Note: the PDK is modified. The flow below ran on IHP SG13G2 with a modified .lib file, in which the cells' delays, pin capacitances and power were randomly rescaled. The results are therefore not those of the original IHP SG13G2. The other PDK files (.lef, .gds, wire RC) are unchanged.

**src/rtl/pipe_pkg.sv**
```systemverilog
// Shared definitions for the pipe_stage_reg skid-buffered pipeline register:
// occupancy state encoding and default parameter widths.
package pipe_pkg;

    localparam int DATA_W_DEF = 96;
    localparam int ADDR_W_DEF = 32;
    localparam int CNT_W_DEF  = 32;

    // Number of payload words currently held by the stage.
    typedef enum logic [1:0] {
        EMPTY = 2'd0,
        ONE   = 2'd1,
        TWO   = 2'd2
    } state_t;

endpackage

```
**src/rtl/sat_counter.sv**
```systemverilog
// Saturating up-counter used for the pipe_stage_reg statistics;
// sticks at all-ones instead of wrapping.
module sat_counter #(
    parameter int WIDTH = 32
) (
    input  logic             clk,
    input  logic             resetn,
    input  logic             inc,
    output logic [WIDTH-1:0] count
);

    always_ff @(posedge clk or negedge resetn) begin
        if (!resetn) begin
            count <= '0;
        end else if (inc && !(&count)) begin
            count <= count + 1'b1;
        end
    end

endmodule

```
**src/rtl/pipe_stage_reg.sv**
```systemverilog
// Two-entry skid-buffered pipeline register with flush/redirect and optional
// statistics counters (enabled by defining PIPE_STAGE_REG_STATS_EN).
module pipe_stage_reg
    import pipe_pkg::*;
#(
    parameter int DATA_W = DATA_W_DEF,
    parameter int ADDR_W = ADDR_W_DEF,
    parameter int CNT_W  = CNT_W_DEF
) (
    input  logic              clk,
    input  logic              resetn,
    input  logic              in_valid,
    output logic              in_ready,
    input  logic [DATA_W-1:0] in_data,
    output logic              out_valid,
    input  logic              out_ready,
    output logic [DATA_W-1:0] out_data,
    input  logic              flush,
    input  logic [ADDR_W-1:0] redir_addr_in,
    output logic              redir_out,
    output logic [ADDR_W-1:0] redir_addr_out,
    output logic [CNT_W-1:0]  stall_cnt,
    output logic [CNT_W-1:0]  flush_cnt
);

    state_t            state;
    state_t            state_nxt;
    logic [DATA_W-1:0] main_q;
    logic [DATA_W-1:0] skid_q;
    logic              in_hs;
    logic              out_hs;
    logic              load_main_in;
    logic              load_main_skid;
    logic              load_skid;

    // in_ready is a pure decode of the state flop, so no combinational
    // path exists from out_ready back to the upstream stage.
    assign out_valid = (state != EMPTY);
    assign in_ready  = (state != TWO);
    assign out_data  = main_q;

    assign in_hs  = in_valid & in_ready;
    assign out_hs = out_valid & out_ready;

    // NOTE: every output of this block gets a default first, so no path leaves
    // a signal unassigned and no latch is inferred.
    always_comb begin
        state_nxt      = state;
        load_main_in   = 1'b0;
        load_main_skid = 1'b0;
        load_skid      = 1'b0;
        if (flush) begin
            state_nxt = EMPTY;
        end else begin
            case (state)
                EMPTY: begin
                    if (in_hs) begin
                        state_nxt    = ONE;
                        load_main_in = 1'b1;
                    end
                end
                ONE: begin
                    if (in_hs && !out_hs) begin
                        state_nxt = TWO;
                        load_skid = 1'b1;
                    end else if (in_hs && out_hs) begin
                        load_main_in = 1'b1;
                    end else if (out_hs) begin
                        state_nxt = EMPTY;
                    end
                end
                TWO: begin
                    if (out_hs) begin
                        state_nxt      = ONE;
                        load_main_skid = 1'b1;
                    end
                end
                default: state_nxt = EMPTY;
            endcase
        end
    end

    // NOTE: sequential state uses non-blocking assignments only, so every flop
    // samples values from before the edge regardless of statement order.
    always_ff @(posedge clk or negedge resetn) begin
        if (!resetn) begin
            state <= EMPTY;
        end else begin
            state <= state_nxt;
        end
    end

    // NOTE: the payload registers are reset as well, so a reset leaves no stale
    // word visible on out_data.
    always_ff @(posedge clk or negedge resetn) begin
        if (!resetn) begin
            main_q <= '0;
            skid_q <= '0;
        end else begin
            if (load_main_in) begin
                main_q <= in_data;
            end else if (load_main_skid) begin
                main_q <= skid_q;
            end
            if (load_skid) begin
                skid_q <= in_data;
            end
        end
    end

    always_ff @(posedge clk or negedge resetn) begin
        if (!resetn) begin
            redir_out      <= 1'b0;
            redir_addr_out <= '0;
        end else begin
            redir_out <= flush;
            if (flush) begin
                redir_addr_out <= redir_addr_in;
            end
        end
    end

`ifdef PIPE_STAGE_REG_STATS_EN
    sat_counter #(.WIDTH(CNT_W)) u_stall_cnt (
        .clk    (clk),
        .resetn (resetn),
        .inc    (out_valid & ~out_ready),
        .count  (stall_cnt)
    );

    sat_counter #(.WIDTH(CNT_W)) u_flush_cnt (
        .clk    (clk),
        .resetn (resetn),
        .inc    (flush),
        .count  (flush_cnt)
    );
`else
    assign stall_cnt = '0;
    assign flush_cnt = '0;
`endif

endmodule

```
**config.mk**
```make
export PLATFORM = ihp-sg13g2
export DESIGN_NAME = pipe_stage_reg
export DESIGN_NICKNAME = d
export VERILOG_FILES = /design/src/rtl/pipe_pkg.sv /design/src/rtl/sat_counter.sv /design/src/rtl/pipe_stage_reg.sv
export SDC_FILE = /design/constraint.sdc
export NUM_CORES = 1
export LEC_CHECK = 0
export BUFFER_PORTS_ARGS = -buffer_cell sg13g2_buf_2
export CORE_MARGIN = 20
export CORE_UTILIZATION = 52
export CTS_BUF_LIST = sg13g2_buf_8 sg13g2_buf_16
export CTS_CLUSTER_SIZE = 5
export DETAILED_ROUTE_END_ITERATION = 6
export LIB_FILES = /design/modified/sg13g2_stdcell_typ_1p20V_25C.lib
export PLACE_DENSITY = 0.85
export SLEW_MARGIN = 20
export SYNTH_ARGS = -nofsm -noshare
export SYNTH_HDL_FRONTEND = slang
export SYNTH_SLANG_ARGS = --single-unit
export TNS_END_PERCENT = 100
```
**constraint.sdc**
```tcl
create_clock -name clk -period 2.3 [get_ports clk]
set_clock_uncertainty 0.2 [all_clocks]
set_input_delay 0.115 -clock clk [delete_from_list [all_inputs] [get_ports clk]]
set_output_delay 0.115 -clock clk [all_outputs]
set_load 0.005 [all_outputs]
```
**ihp-sg13g2_excerpts/config.mk**
```make
# Some lines of ihp-sg13g2/config.mk
# The design's config.mk overrides what is set with ?=.
export DONT_USE_CELLS += \
sg13g2_lgcp_1 \
sg13g2_sighold \
sg13g2_slgcp_1 \
sg13g2_dfrbp_2
export MIN_ROUTING_LAYER    ?= Metal2
export MAX_ROUTING_LAYER    ?= Metal5
```
**ihp-sg13g2_excerpts/tech.lef**
```lef
# Some lines of ihp-sg13g2/lef/sg13g2_tech.lef
LAYER Metal2
  TYPE ROUTING ;
  DIRECTION VERTICAL ;
  PITCH 0.48 ;
  WIDTH 0.20 ;
END Metal2
LAYER Metal3
  TYPE ROUTING ;
  DIRECTION HORIZONTAL ;
  PITCH 0.42 ;
  WIDTH 0.20 ;
END Metal3
LAYER Metal4
  TYPE ROUTING ;
  DIRECTION VERTICAL ;
  PITCH 0.48 ;
  WIDTH 0.20 ;
END Metal4
LAYER Metal5
  TYPE ROUTING ;
  DIRECTION HORIZONTAL ;
  PITCH 0.42 ;
  WIDTH 0.20 ;
END Metal5
# Some lines of ihp-sg13g2/lef/sg13g2_stdcell.lef
SITE CoreSite
  CLASS CORE ;
  SIZE 0.48 BY 3.78 ;
END CoreSite
```
**ihp-sg13g2_excerpts/setRC.tcl**
```tcl
# Some lines of ihp-sg13g2/setRC.tcl
# kohm/um and pF/um, for estimates until the routed wires are extracted.
set_layer_rc -layer Metal2 -resistance 2.53519E-03 -capacitance 1.69121E-04
set_layer_rc -layer Metal3 -resistance 1.54329E-03 -capacitance 1.82832E-04
set_layer_rc -layer Metal4 -resistance 6.31424E-04 -capacitance 1.66454E-04
set_layer_rc -layer Metal5 -resistance 6.84051E-04 -capacitance 8.57431E-05
set_wire_rc -signal -resistance 2.07259E-03 -capacitance 1.73072E-04
set_wire_rc -clock -resistance 2.48603E-03 -capacitance 1.44812E-04
```
**ihp-sg13g2_excerpts/modified/cells.lib**
```liberty
/* Modified .lib (not the original IHP SG13G2 values) */
/* An excerpt, not the whole library; the values are the modified ones that the flow read. It holds,
   for a selection of cell families, the type with the most instances after synthesis of run 1. It
   also covers part of the worst setup path after layout of run 1. Delay tables are given for some
   arcs of that path, cut to the rows and columns near its slews and loads. Of an arc's conditions,
   only those that set its delay on the path are kept. Further tables are examples, with their first
   few index points only. Other cells, attributes and tables are omitted. */
/* /design/modified/sg13g2_stdcell_typ_1p20V_25C.lib (modified) */
library (sg13g2_stdcell_typ_1p20V_25C) {
  delay_model : table_lookup;
  capacitive_load_unit (1,pf);
  leakage_power_unit : "1pW";
  time_unit : "1ns";
  voltage_unit : "1V";
  nom_voltage : 1.2;
  power_lut_template (POWER_7x7ds1) {
    variable_1 : input_transition_time;
    variable_2 : total_output_net_capacitance;
  }
  lu_table_template (TIMING_DELAY_7x7ds1) {
    variable_1 : input_net_transition;
    variable_2 : total_output_net_capacitance;
  }
  power_lut_template (passive_POWER_7x1ds1) {
    variable_1 : input_transition_time;
  }
  cell (sg13g2_a22oi_1) {
    area : 10.8486;
    cell_leakage_power : 159.695;
    pin (Y) {
      direction : "output";
      function : "!((A1*A2)+(B1*B2))";
      max_capacitance : 0.3;
      timing () {
        related_pin : "A1";
        timing_sense : negative_unate;
        timing_type : combinational;
        cell_rise (TIMING_DELAY_7x7ds1) {
          index_1 ("0.0186, 0.0966, 0.174");
          index_2 ("0.001, 0.0234, 0.039");
          values ( \
            "0.0773277, 0.265336, 0.39431", \
            "0.1173, 0.312964, 0.442471", \
            "0.14107, 0.352608, 0.483273" \
          );
        }
      }
      internal_power () {
        related_pin : "B2";
        rise_power (POWER_7x7ds1) {
          index_1 ("0.0186, 0.0966");
          index_2 ("0.001, 0.0234");
          values ( \
            "0.00292965, 0.00320629", \
            "0.00262985, 0.00295029" \
          );
        }
      }
    }
    pin (A1) {
      direction : "input";
      capacitance : 0.00406573;
    }
    pin (A2) {
      direction : "input";
      capacitance : 0.00405535;
    }
    pin (B1) {
      direction : "input";
      capacitance : 0.00397961;
    }
    pin (B2) {
      direction : "input";
      capacitance : 0.00395016;
    }
  }
  cell (sg13g2_buf_1) {
    area : 7.2576;
    cell_leakage_power : 82.7377;
    pin (X) {
      direction : "output";
      function : "A";
      max_capacitance : 0.3;
      timing () {
        related_pin : "A";
        timing_sense : positive_unate;
        timing_type : combinational;
        cell_rise (TIMING_DELAY_7x7ds1) {
          index_1 ("0.0966, 0.174, 0.3294");
          index_2 ("0.001, 0.0234, 0.039");
          values ( \
            "0.116994, 0.210411, 0.271954", \
            "0.146341, 0.240798, 0.302224", \
            "0.1874, 0.285813, 0.347122" \
          );
        }
      }
    }
    pin (A) {
      direction : "input";
      capacitance : 0.00210495;
    }
  }
  cell (sg13g2_buf_2) {
    area : 9.072;
    pin (X) {
      direction : "output";
      function : "A";
      max_capacitance : 0.6;
      timing () {
        related_pin : "A";
        timing_sense : positive_unate;
        timing_type : combinational;
        cell_rise (TIMING_DELAY_7x7ds1) {
          index_1 ("0.0186, 0.0966, 0.174");
          index_2 ("0.001, 0.0468");
          values ( \
            "0.0790563, 0.177945", \
            "0.131847, 0.232259", \
            "0.166004, 0.268505" \
          );
        }
      }
    }
    pin (A) {
      direction : "input";
      capacitance : 0.00243591;
    }
  }
  cell (sg13g2_dfrbpq_1) {
    area : 48.9888;
    cell_leakage_power : 433.939;
    pin (Q) {
      direction : "output";
      function : "IQ";
      max_capacitance : 0.3;
      timing () {
        related_pin : "CLK";
        timing_sense : non_unate;
        timing_type : rising_edge;
        cell_rise (TIMING_DELAY_7x7ds1) {
          index_1 ("0.0186, 0.0966");
          index_2 ("0.0234, 0.039, 0.0648");
          values ( \
            "0.35449, 0.423795, 0.538787", \
            "0.415523, 0.485014, 0.599434" \
          );
        }
      }
    }
    pin (CLK) {
      direction : "input";
      capacitance : 0.00288047;
      internal_power () {
        rise_power (passive_POWER_7x1ds1) {
          index_1 ("0.0186, 0.0966, 0.174");
          values ( \
            "0.0132562, 0.0127926, 0.0128243" \
          );
        }
      }
    }
    pin (D) {
      direction : "input";
      capacitance : 0.0014764;
    }
    pin (RESET_B) {
      direction : "input";
      capacitance : 0.00529013;
    }
    ff (IQ,IQN) {
      clear : "RESET_B'";
      clocked_on : "CLK";
      next_state : "D";
    }
  }
  cell (sg13g2_inv_1) {
    area : 5.4432;
    cell_leakage_power : 64.2633;
    pin (Y) {
      direction : "output";
      function : "!(A)";
      max_capacitance : 0.3;
      timing () {
        related_pin : "A";
        timing_sense : negative_unate;
        timing_type : combinational;
        cell_rise (TIMING_DELAY_7x7ds1) {
          index_1 ("0.0186, 0.0966");
          index_2 ("0.001, 0.0234, 0.039");
          values ( \
            "0.0261172, 0.107819, 0.162734", \
            "0.0505884, 0.161771, 0.218874" \
          );
        }
      }
    }
    pin (A) {
      direction : "input";
      capacitance : 0.00329757;
    }
  }
  cell (sg13g2_mux2_1) {
    area : 18.144;
    cell_leakage_power : 167.511;
    pin (X) {
      direction : "output";
      function : "(!S*A0)+(S*A1)";
      max_capacitance : 0.3;
      timing () {
        related_pin : "S";
        timing_sense : negative_unate;
        timing_type : combinational;
        when : "(A0 * !A1)";
        cell_fall (TIMING_DELAY_7x7ds1) {
          index_1 ("0.0966, 0.174, 0.3294, 0.6408");
          index_2 ("0.001, 0.0234");
          values ( \
            "0.22187, 0.307016", \
            "0.249313, 0.334307", \
            "0.288679, 0.373794", \
            "0.346258, 0.431404" \
          );
        }
      }
      internal_power () {
        related_pin : "S";
        rise_power (POWER_7x7ds1) {
          index_1 ("0.0186, 0.0966");
          index_2 ("0.001, 0.0234, 0.039");
          values ( \
            "0.0112552, 0.0117271, 0.0117612", \
            "0.0111419, 0.0115899, 0.0116624" \
          );
        }
      }
    }
    pin (A0) {
      direction : "input";
      capacitance : 0.00289177;
    }
    pin (A1) {
      direction : "input";
      capacitance : 0.00299999;
    }
    pin (S) {
      direction : "input";
      capacitance : 0.00525232;
    }
  }
  cell (sg13g2_nand2b_1) {
    area : 9.072;
    cell_leakage_power : 90.0326;
    pin (Y) {
      direction : "output";
      function : "!(!A_N*B)";
      max_capacitance : 0.3;
      timing () {
        related_pin : "B";
        timing_sense : negative_unate;
        timing_type : combinational;
        cell_fall (TIMING_DELAY_7x7ds1) {
          index_1 ("0.174, 0.3294");
          index_2 ("0.001, 0.0234, 0.039");
          values ( \
            "0.0739174, 0.194854, 0.261606", \
            "0.0921273, 0.244775, 0.319706" \
          );
        }
      }
    }
    pin (A_N) {
      direction : "input";
      capacitance : 0.00273546;
    }
    pin (B) {
      direction : "input";
      capacitance : 0.00369095;
    }
  }
  cell (sg13g2_nor2b_1) {
    area : 9.072;
    cell_leakage_power : 102.904;
    pin (Y) {
      direction : "output";
      function : "!(A+!B_N)";
      max_capacitance : 0.3;
    }
    pin (A) {
      direction : "input";
      capacitance : 0.00356665;
    }
    pin (B_N) {
      direction : "input";
      capacitance : 0.00276443;
    }
  }
  cell (sg13g2_nor3_1) {
    area : 9.072;
    pin (Y) {
      direction : "output";
      function : "!(A+B+C)";
      max_capacitance : 0.3;
      timing () {
        related_pin : "B";
        timing_sense : negative_unate;
        timing_type : combinational;
        cell_rise (TIMING_DELAY_7x7ds1) {
          index_1 ("0.0966, 0.174");
          index_2 ("0.001, 0.0234");
          values ( \
            "0.109991, 0.340739", \
            "0.128162, 0.370652" \
          );
        }
      }
    }
    pin (A) {
      direction : "input";
      capacitance : 0.0036734;
    }
    pin (B) {
      direction : "input";
      capacitance : 0.00368716;
    }
    pin (C) {
      direction : "input";
      capacitance : 0.00353649;
    }
  }
  cell (sg13g2_o21ai_1) {
    area : 9.072;
    cell_leakage_power : 127.906;
    pin (Y) {
      direction : "output";
      function : "!((A1+A2)*B1)";
      max_capacitance : 0.3;
      timing () {
        related_pin : "A1";
        timing_sense : negative_unate;
        timing_type : combinational;
        cell_rise (TIMING_DELAY_7x7ds1) {
          index_1 ("0.0186, 0.0966");
          index_2 ("0.001, 0.0234, 0.039");
          values ( \
            "0.0688467, 0.230336, 0.340914", \
            "0.0982087, 0.263713, 0.374582" \
          );
        }
      }
    }
    pin (A1) {
      direction : "input";
      capacitance : 0.00350641;
    }
    pin (A2) {
      direction : "input";
      capacitance : 0.00347422;
    }
    pin (B1) {
      direction : "input";
      capacitance : 0.00333802;
    }
  }
  cell (sg13g2_or2_1) {
    area : 9.072;
    cell_leakage_power : 90.767;
    pin (X) {
      direction : "output";
      function : "(A+B)";
      max_capacitance : 0.3;
      timing () {
        related_pin : "A";
        timing_sense : positive_unate;
        timing_type : combinational;
        cell_rise (TIMING_DELAY_7x7ds1) {
          index_1 ("0.0186, 0.0966, 0.174");
          index_2 ("0.001, 0.0234, 0.039");
          values ( \
            "0.062567, 0.135799, 0.184009", \
            "0.103819, 0.177631, 0.225901", \
            "0.130422, 0.205199, 0.253423" \
          );
        }
      }
    }
    pin (A) {
      direction : "input";
      capacitance : 0.00254281;
    }
    pin (B) {
      direction : "input";
      capacitance : 0.00236603;
    }
  }
  cell (sg13g2_tielo) {
    area : 7.2576;
    cell_leakage_power : 53.2202;
    pin (L_LO) {
      direction : "output";
      function : "0";
    }
  }
}
```
(results with the modified .lib)
======== The excerpt's cells in the synthesized netlist of run 1 ========
cells by type
  cell                          count  area (sq um)
  dfrbpq_1                      227    11,120.5
  mux2_1                        133    2,413.2
  o21ai_1                       96     870.9
  inv_1                         95     517.1
  a22oi_1                       94     1,019.8
  buf_1                         67     486.3
  buf_2                         14     127.0
  nor2b_1                       3      27.2
  nor3_1                        3      27.2
  nand2b_1                      2      18.1
  or2_1                         2      18.1
  tielo                         1      7.3
  types not in the excerpt (7)  36     816.5
  total                         773    17,469.1

======== Cell delays on the worst setup path of the routed design of run 1 ========
Extracted parasitics: loads include the wires, and delays are computed at the effective capacitance, not at the whole load.
launch
  path kind ............................... reg-to-reg
  launch clock arrival .................... 0.4684 ns
arc by arc
  cell      timing arc  transitions   wire delay to the input (ns)  input transition (ns)  load capacitance (pF)  arc delay (ns)  arrival at the output (ns)
  dfrbpq_1  CLK to Q    rise to rise  0.0000                        0.0377                 0.0406                 0.4455          0.9138
  nand2b_1  B to Y      rise to fall  0.0007                        0.2711                 0.0130                 0.1609          1.0755
  nor3_1    B to Y      fall to rise  0.0001                        0.1146                 0.0121                 0.2295          1.3051
  buf_8     A to X      rise to rise  0.0002                        0.2131                 0.0604                 0.2133          1.5186
  buf_2     A to X      rise to rise  0.0020                        0.0690                 0.0459                 0.2106          1.7312
  buf_1     A to X      rise to rise  0.0004                        0.1439                 0.0306                 0.2569          1.9886
  mux2_1    S to X      rise to fall  0.0006                        0.1845                 0.0092                 0.2831          2.2723
at the end point
  arrival time ............................ 2.2724 ns
  required time ........................... 2.3534 ns
  setup slack ............................. 0.0810 ns

(results with the modified .lib)
==> metrics.md, run 1 <==
| Metric | Value |
|---|---|
| CP Data Required Time | 2.35 ns |
| Total GRT Usage | 0.130 |
| Mapped Area | 0.0175 mm^2 |
| Slew margin rel. | 0.845 |
| Initial drt markers | 622 |
| Antenna violations before repair | 0 |
| Vias | between 8000 and 9000 |
| Min Tclk post-route | 2.22 ns |
| CTS clock-pin slew for the worst setup and hold paths | 0.04 ns |
| Critical-path maximum fanout | 8 |
| Maximum vdd drop | 8.25 mV |
| Num rows | 47 |
| Synth Warn # | 1 |
| Largest net degree at the start of global routing | 9 |
| Vias per cell | 6.36 |
| Grt total ovfl | 0 |
| 1st-pass router iterations | 5 |
| Layout fillers | 1021 |
| Startpoint types | flip-flop |
| Synth area leader | dfrbpq_1 |
| Worst skew pair latency | 0.47 ns |
| Die area | between 0.04 and 0.05 mm^2 |
| Yosys cell types | 19 |
| Main flop type after synthesis | dfrbpq_1 |
| Count of pins over their slew limit | 0 |
| First-pass GRT wire length | 73000 um |
| HP Class | in2async |
| Crit share post-route | 0.965 |
| Htree depth | 3 |
| Final HPWL DP | 30800 um |
| DRC viols | 0 |
| P&R area growth vs syn | 42.1% |
| I/O Buffers | roughly 260 |
| Total chip power | 13.9 mW |
| Post-Synthesis Cells | between 700 and 800 |
| Slew @ Worst Pin | 0.390 ns |
| Metal2 WL | 27400 um |
| Worst Setup End Kind | flip-flop |
| TAP cells | 0 |
| TritonCTS Sinks | 227 |
| DR WL Metal3 | about 20000 um |
| Post-route ant nets | 0 |
| Detail Route Metal4 WL | around 3500 um |
| I/O pins | around 330 |
| CTS tree | done |
| Endpoints failing setup | 0 |
| Initial Utilization | 0.538 |
| DIE WIDTH | 223 um |
| Core area | 0.0325 mm^2 |
| Root Driver | buf_8 |
| GPL Wtd Cong | 0.613 |
| Antenna Cells | 0 |
| Max capacitance violation total | 0 |
| Leak | between 600 and 700 nW |
| Num CTS Buffers | 55 |
| Vias in the first global route | 8563 |
| PD cells | 562 mW/mm^2 |
| Routed WL per cell | 38.5 um |
| Final nets | 1442 |
| Final hold violation count | 0 |
| Arr. time, crit path | around 2.3 ns |
| Synth Area per Inst | roughly 23 um^2 |
| Register area share after synthesis | 0.637 |
| FMAX | 451 MHz |
| Fin util | 0.764 |
| Yosys top cell area share | 0.637 |
| Routed Wire Length | 50500 um |
| Flops & latches, synth | about 230 |
| Die Y | ~220 um |
| Status | completed |
| Top routing layer used | Metal5 |
| Share of layout cells above drive strength 1 | 0.284 |
| Clock buffer depth | 3 |
| Top cells by count, synth | dfrbpq_1 (227), mux2_1 (133), o21ai_1 (96), inv_1 (95), a22oi_1 (94) |
| Max-fanout violation count | 0 |
| Top-count cell post-synth | dfrbpq_1 |
| Synth area leaders | dfrbpq_1 (64%), mux2_1 (14%), a22oi_1 (5.8%) |
| Crit Path Class | reg2reg |
[kinds of logic after synthesis]
| group | count (synthesis) | share of synthesized area |
|---|---|---|
| multiplexers | 133 | 0.138 |
| buffers and inverters | 209 | 0.109 |
| AND/OR/NAND/NOR | 12 | 0.00685 |
| other | 1 | 0.000415 |
| AO/OA/AOI/OAI | 191 | 0.109 |
| flip-flops | 227 | 0.637 |
[layout make-up]
type,instances,area [um^2],share of cell area
inverter,96,524,0.0211
multi-input combinational,336,4450,0.179
clock buffer,58,2410,0.0972
timing repair buffer,529,5860,0.236
tie,64,464,0.0187
sequential,227,11100,0.448
[layer usage]
| layer | vias to the layer above | GRT usage |
|---|---|---|
| Metal3 | 397 | 0.180 |
| Metal1 | 3806 | - |
| Metal5 | - | 0.000137 |
| Metal4 | 6 | 0.0187 |
| Metal2 | 4122 | 0.340 |
[power breakdown]
group          total, mW  internal (mW)  switching (mW)
combinational       1.39          0.787           0.604
clock               4.57           3.15            1.42
sequential          7.98           7.63           0.349
[critical path, stage by stage, from the launching register on]
cell and delay [ns]:
dfrbpq_1 0.45, nand2b_1 0.16, nor3_1 0.23, buf_8 0.21, buf_2 0.21, buf_1 0.26
mux2_1 0.28
[per-stage QoR]
stage          setup TNS (ns)  area [um^2]  setup slack (ns)  hold WS (ns)  instances
2_1_floorplan               0        17900             0.600       -0.0334        836
3_3_place_gp                0        20200            0.0340         0.157       1119
3_5_place_dp          -0.0459        20200           -0.0205         0.193       1119
4_1_cts                     0        24800            0.0166        0.0373       1308
5_1_grt               -0.0227        24800           -0.0227        0.0484       1310
6_report                    0        24800            0.0810        0.0668       1310
[timing repair]
action                                 4_1_cts  5_1_grt
hold buffers                               131        0
gates cloned                                 0        0
gates resized for setup                      2       10
setup buffers                                0        2
pin swaps                                    0        1
endpoints found under the hold margin      226        0
setup endpoints to repair                   34      101
[flip-flops by register name, indices dropped and copies added (netlist names)]
| register | flops |
|---|---|
| out_data | 96 |
| redir_addr_out | 32 |
| redir_out | 1 |
| skid_q | 96 |
| state | 2 |
[path summary, 6_finish.rpt]
path | startpoint | to | slack [ns] | cells past startpoint
worst max-delay path | state[0] | skid_q[85] | 0.08 | 6
worst min-delay path | resetn | skid_q[64] | 0.07 | 2
worst max register to register | state[0] | skid_q[85] | 0.08 | 6
worst min register to register | out_data[49] | out_data[49] | 0.25 | 2
max in group asynchronous | resetn | redir_addr_out[4] | 1.14 | 3
min in group clk | flush | redir_addr_out[12] | 0.09 | 3
[cell usage in the layout, fill, tap and decap left out, types with 28 or more instances in the layout]
cell type / Yosys / final
a22oi_1: 94 / 94
buf_1: 67 / 89
buf_16: 7 / 48
buf_2: 14 / 290
buf_8: 10 / 28
dfrbpq_1: 227 / 227
dlygate4sd3_1: 0 / 131
inv_1: 95 / 95
mux2_1: 133 / 133
o21ai_1: 96 / 96
tielo: 1 / 64
No activity file was read; power rests on OpenSTA's default activity.
==> run 2: changes to the inputs <==
- CTS_CLUSTER_SIZE: 5 -> 7
- SYNTH_HIERARCHICAL: not set -> 1
(results with the modified .lib)
==> run 2 against run 1 <==
Effect of this change:
- non-clock buffer count grew 2
- count of clock-buffer cells in the layout shrank 9
- worst hold slack gained 0.016 ns
- critical endpoint is now out_data[89]
- largest cell class unchanged
==> metrics.md, run 2 <==
| Metric | Value |
|---|---|
| FMAX | 460 MHz |
| Final cell count without fillers | 1304 |
| Routed Wire Length | 49200 um |
| Synth Area per Inst | 22.6 um^2 |
| Design area | approximately 0.024 mm^2 |
| TAP cells | 0 |
| Placed cells | 1119 |
| CTS clock-pin slew for the worst setup and hold paths | 0.04 ns |
| Commonest non-fill, non-tap cell in the layout | buf_2 |
| Post-route ant nets | 0 |
| Family with the most delay on the worst path | buffers and inverters |
| HP Class | in2async |
| Critical-path maximum fanout | 8 |
| Hold_ws | 0.0829 ns |
| Flops & latches, synth | 227 |
| Vias per cell | 6.34 |
| Startpoint types | flip-flop |
| Crit share post-route | 0.944 |
| Total chip power | between 10 and 15 mW |
| Top-count cell post-synth | dfrbpq_1 |
| Multi-input logic area | 0.00445 mm^2 |
| Initial drt markers | ~640 |
| Clock buffer depth | 3 |
| Crit Path Class | reg2reg |
| Initial Utilization | 0.538 |
| P&R area growth vs syn | 40.1% |
| RSZ-0062 raised after global routing | no |
| Final hold violation count | 0 |
| DRC viols | 0 |
| Max capacitance violation total | 0 |
| GPL Wtd Cong | 0.613 |
| Root Driver | buf_8 |
| Worst skew pair latency | 0.44 ns |
| Slew @ Worst Pin | 0.418 ns |
| CP Cell Sequence | nor2b_2 -> inv_2 -> nor3_2 -> buf_8 -> buf_2 -> buf_1 -> a22oi_1 -> o21ai_1 |
| Post-Synthesis Cells | 773 |
| Largest net degree at the start of global routing | 9 |
| Main flop type after synthesis | dfrbpq_1 |
| Vias | 8270 |
| Arr. time, crit path | 2.14 ns |
| Die area | 0.0499 mm^2 |
| Antenna violations before repair | 0 |
| Status | completed |
| Htree depth | 3 |
| Synth area leader | dfrbpq_1 |
| Seq. cell area | around 0.011 mm^2 |
| Mapped Area | roughly 0.017 mm^2 |
| Slew margin rel. | 0.833 |
| Min Tclk post-route | 2.17 ns |
| Grt total ovfl | 0 |
| Total GRT Usage | 0.127 |
| Routed WL per cell | 37.7 um |
| PD cells | around 540 mW/mm^2 |
| Yosys cell types | 19 |
| Max-fanout violation count | 0 |
| Top cells by count, synth | dfrbpq_1 (227), mux2_1 (133), o21ai_1 (96), inv_1 (95), a22oi_1 (94) |
| DIE WIDTH | ~220 um |
| Num rows | 47 |
| Count of pins over their slew limit | 0 |
| I/O pins | ~330 |
| Vias in the first global route | 8504 |
| CP Data Required Time | 2.26 ns |
| Register area share after synthesis | 0.637 |
| Most frequent cells in the layout | buf_2 (287), dfrbpq_1 (226), mux2_1 (133), dlygate4sd3_1 (131), o21ai_1 (96) |
| Maximum vdd drop | 6.99 mV |
| 1st-pass router iterations | 5 |
| Synth Warn # | 3 |
| TritonCTS Sinks | about 230 |
| Yosys top cell area share | 0.637 |
| Share of layout cells above drive strength 1 | 0.278 |
| CP max stage delay | 0.36 ns |
| CTS tree | done |
| Final nets | around 1400 |
| Antenna Cells | 0 |
| Crit-path slowest cell | dfrbpq_1 |
| DP Area | roughly 0.02 mm^2 |
| Layout fillers | 1093 |
| Synth area leaders | dfrbpq_1 (64%), mux2_1 (14%), a22oi_1 (5.8%) |
| Num CTS Buffers | 42 |
| Worst Setup End Kind | flip-flop |
| Fin util | 0.753 |
| I/O Buffers | approximately 260 |
| Core area | 0.0325 mm^2 |
| First-pass GRT wire length | 71900 um |
| Final HPWL DP | 30800 um |
| Endpoints failing setup | 0 |
| CP Buf/Inv Count | 4 |
| Die Y | 223 um |
| Leak | ~670 nW |
## run 2: cell counts after synthesis
Identical to the previous run, type by type.
## run 2: area by class of cell
cell class / count / area share
clock inverters: 1 / 0.000445
flip-flops and latches: 227 / 0.454
inverters: 96 / 0.0214
repair buffers: 531 / 0.240
multi-input cells: 336 / 0.182
tie cells: 64 / 0.0190
clock buffers: 49 / 0.0828
## run 2: worst paths after layout
path | depth (start not counted) | endpoint | from | slack (ns)
max | 8 | out_data[89] | state[1] | 0.13
min | 2 | skid_q[56] | resetn | 0.08
max reg2reg | 8 | out_data[89] | state[1] | 0.13
min reg2reg | 2 | out_data[64] | out_data[64] | 0.25
max in group asynchronous | 3 | redir_addr_out[7] | resetn | 1.07
min in group clk | 3 | redir_addr_out[7] | flush | 0.12
## run 2: per-stage QoR
step           setup TNS [ns]  setup slack (ns)
2_1_floorplan               0             0.600
3_3_place_gp                0            0.0340
3_5_place_dp          -0.0459           -0.0205
4_1_cts                     0            0.0161
5_1_grt                     0            0.0212
6_report                    0             0.128
## run 2: logic make-up (layout without fill, tap and decap cells)
logic type	after synthesis	after routing	share of synthesized area
muxes	133	133	0.138
DFF	227	227	0.637
and+or+nand+nor	12	12	0.00685
buffers and inverters	209	677	0.109
AOI/OAI and AO/OA	191	191	0.109
other	1	64	0.000415
## run 2: layer usage
metal | routed length, um | up-vias | track usage
Metal3 | 19600 | 377 | 0.179
Metal4 | 3100 | 2 | 0.0125
Metal1 | - | 3801 | -
Metal2 | 26500 | 4090 | 0.337
Metal5 | 12 | - | 0.000137
## run 2: report_power, final
group | switching [mW] | internal (mW)
sequential | 0.348 | 7.63
clock | 1.31 | 2.65
combinational | 0.597 | 0.787
total | 2.26 | 11.1
## run 2: worst reg2reg max path, stage by stage (launching register included)
cell      delay [ns]
dfrbpq_1        0.36
nor2b_2         0.25
inv_2           0.10
nor3_2          0.14
buf_8           0.16
buf_2           0.19
buf_1           0.22
a22oi_1         0.14
o21ai_1         0.15
## run 2: timing repair
| action | CTS | global route |
|---|---|---|
| pin swaps | 0 | 2 |
| hold buffers | 131 | 0 |
| setup buffers | 0 | 4 |
| endpoints found under the hold margin | 226 | 0 |
| setup endpoints to repair | 20 | 59 |
| gates resized for setup | 2 | 11 |
| cloned | 0 | 0 |
==> run 3: changes to the inputs <==
- PLACE_DENSITY: 0.85 -> not set
- PLACE_DENSITY_LB_ADDON: not set -> 0.25
(results with the modified .lib)
==> run 3 against run 2 <==
Effect of this change:
- power is 1.3% lower
- global-route usage is 1.5 points lower
- die area stayed put
- non-clock buffer count is 10 lower
- largest power group unchanged
==> metrics.md, run 3 (same netlist as run 2, synthesis figures left out) <==
| Metric | Value |
|---|---|
| Status | completed |
| RSZ-0062 raised after global routing | no |
| Metal3 GRT Util | 0.170 |
| GR peak layer | Metal2 |
| I/O pins | 328 |
| Min Tclk post-route | 2.18 ns |
| Vias per cell | slightly below 6 |
| Routed WL per cell | about 33 um |
| Share of layout cells above drive strength 1 | 0.274 |
| FMAX | 460 MHz |
| DRC viols | 0 |
| Critical-path maximum fanout | 8 |
| Vias in the first global route | 8214 |
| GPL Wtd Cong | 0.606 |
| Max capacitance violation total | 0 |
| Total GRT Usage | 0.112 |
| Leak | 662 nW |
| Antenna violations before repair | 0 |
| Final hold violation count | 0 |
| Clock buffer depth | 3 |
| Arr. time, crit path | roughly 2.2 ns |
| Total chip power | 13.2 mW |
| Root Driver | buf_8 |
| Count of pins over their slew limit | 0 |
| PD cells | 541 mW/mm^2 |
| Initial drt markers | 346 |
| Commonest non-fill, non-tap cell in the layout | buf_2 |
| TritonCTS Sinks | 227 |
| Num CTS Buffers | 42 |
| Crit Path Class | reg2reg |
| Post-Route Setup TNS | 0 ns |
| Worst skew pair latency | 0.44 ns |
| Largest net degree at the start of global routing | 9 |
| Routed Wire Length | 42800 um |
| Post-route ant nets | 0 |
| First-pass GRT wire length | 64400 um |
| Endpoints failing setup | 0 |
| Vias | 7663 |
| I/O Buffers | 263 |
| CTS clock-pin slew for the worst setup and hold paths | approximately 0.040 ns |
| Die area | around 0.05 mm^2 |
| Num rows | 47 |
| TAP cells | 0 |
| CTS tree | done |
| Antenna Cells | 0 |
| Layout fillers | 1183 |
| Most frequent cells in the layout | buf_2 (286), dfrbpq_1 (227), mux2_1 (133), dlygate4sd3_1 (132), o21ai_1 (96) |
| P&R area growth vs syn | 39.2% |
| Htree depth | 3 |
| HP Class | in2async |
| Final nets | 1421 |
| 1st-pass router iterations | 5 |
| Startpoint types | flip-flop |
| Final HPWL DP | about 29000 um |
| Metal2 usage | 0.288 |
| Maximum vdd drop | between 5 and 6 mV |
| Seq. cell area | 0.0111 mm^2 |
| Max-fanout violation count | 0 |
| Multi-input logic area | 0.00444 mm^2 |
| Worst Setup End Kind | flip-flop |
| Grt total ovfl | 0 |
| Slew margin rel. | 0.848 |
| CP Data Required Time | 2.35 ns |
| Core area | 0.0325 mm^2 |
| Crit share post-route | 0.946 |
| Slew @ Worst Pin | ~0.38 ns |
| DIE WIDTH | 223 um |
| Initial Utilization | 0.538 |
| Global Route Metal4 Usage | 0.00226 |
| Die Y | between 200 and 250 um |
==> run 3: changes by cell type in the layout (fill, tap and decap cells not counted), sizes merged <==
cell	before	now
buf	449	438
dlygate4sd3	131	132
==> run 3: final timing paths <==
path	from	to	slack, ns	cells past startpoint
max in group asynchronous	resetn	redir_addr_out[27]	1.16	3
min reg2reg	out_data[51]	out_data[51]	0.25	2
max	state[0]	skid_q[64]	0.13	7
max reg2reg	state[0]	skid_q[64]	0.13	7
min in group clk	flush	skid_q[10]	0.15	4
min	resetn	out_data[60]	0.05	2
==> run 3: worst max-delay path, stage by stage (launching register included) <==
cell and delay, ns:
dfrbpq_1 0.40, nand2b_1 0.13, nor3_1 0.17, buf_1 0.25, buf_8 0.20, buf_2 0.14
buf_2 0.23, mux2_1 0.27
==> run 3: repair_timing <==
action / in CTS / in global routing
hold buffers: 132 / 0
setup buffers: 0 / 0
gates resized for setup: 1 / 0
endpoints found under the hold margin: 226 / 0
setup endpoints to repair: 8 / 0
==> run 3: routing by layer <==
layer   vias to the layer above  wire (um)
Metal5                        -         57
Metal1                     3777          -
Metal3                      224      18300
Metal4                        8       1050
Metal2                     3654      23400
==> run 3: cell type report <==
class	count	area share
inverters	96	0.0216
clock buffers	49	0.0833
tie cells	64	0.0191
repair buffers	521	0.236
flip-flops and latches	227	0.457
clock inverters	1	0.000448
multi-input cells	336	0.182
==> run 3: report_power, final <==
group	switching, mW	internal (mW)
clock network	1.23	2.65
registers	0.325	7.63
logic	0.534	0.777
==> run 3: through the flow <==
stage          setup slack (ns)  hold slack, ns  cells  instance area (um^2)   util
2_1_floorplan             0.600         -0.0334    836                 17900      -
3_3_place_gp              0.284           0.162   1111                 20100  0.619
3_5_place_dp            0.00727           0.168   1112                 20100  0.620
4_1_cts                   0.108          0.0359   1294                 24300  0.749
5_1_grt                 0.00456          0.0310   1294                 24300  0.749
6_report                  0.125          0.0454   1294                 24300  0.749
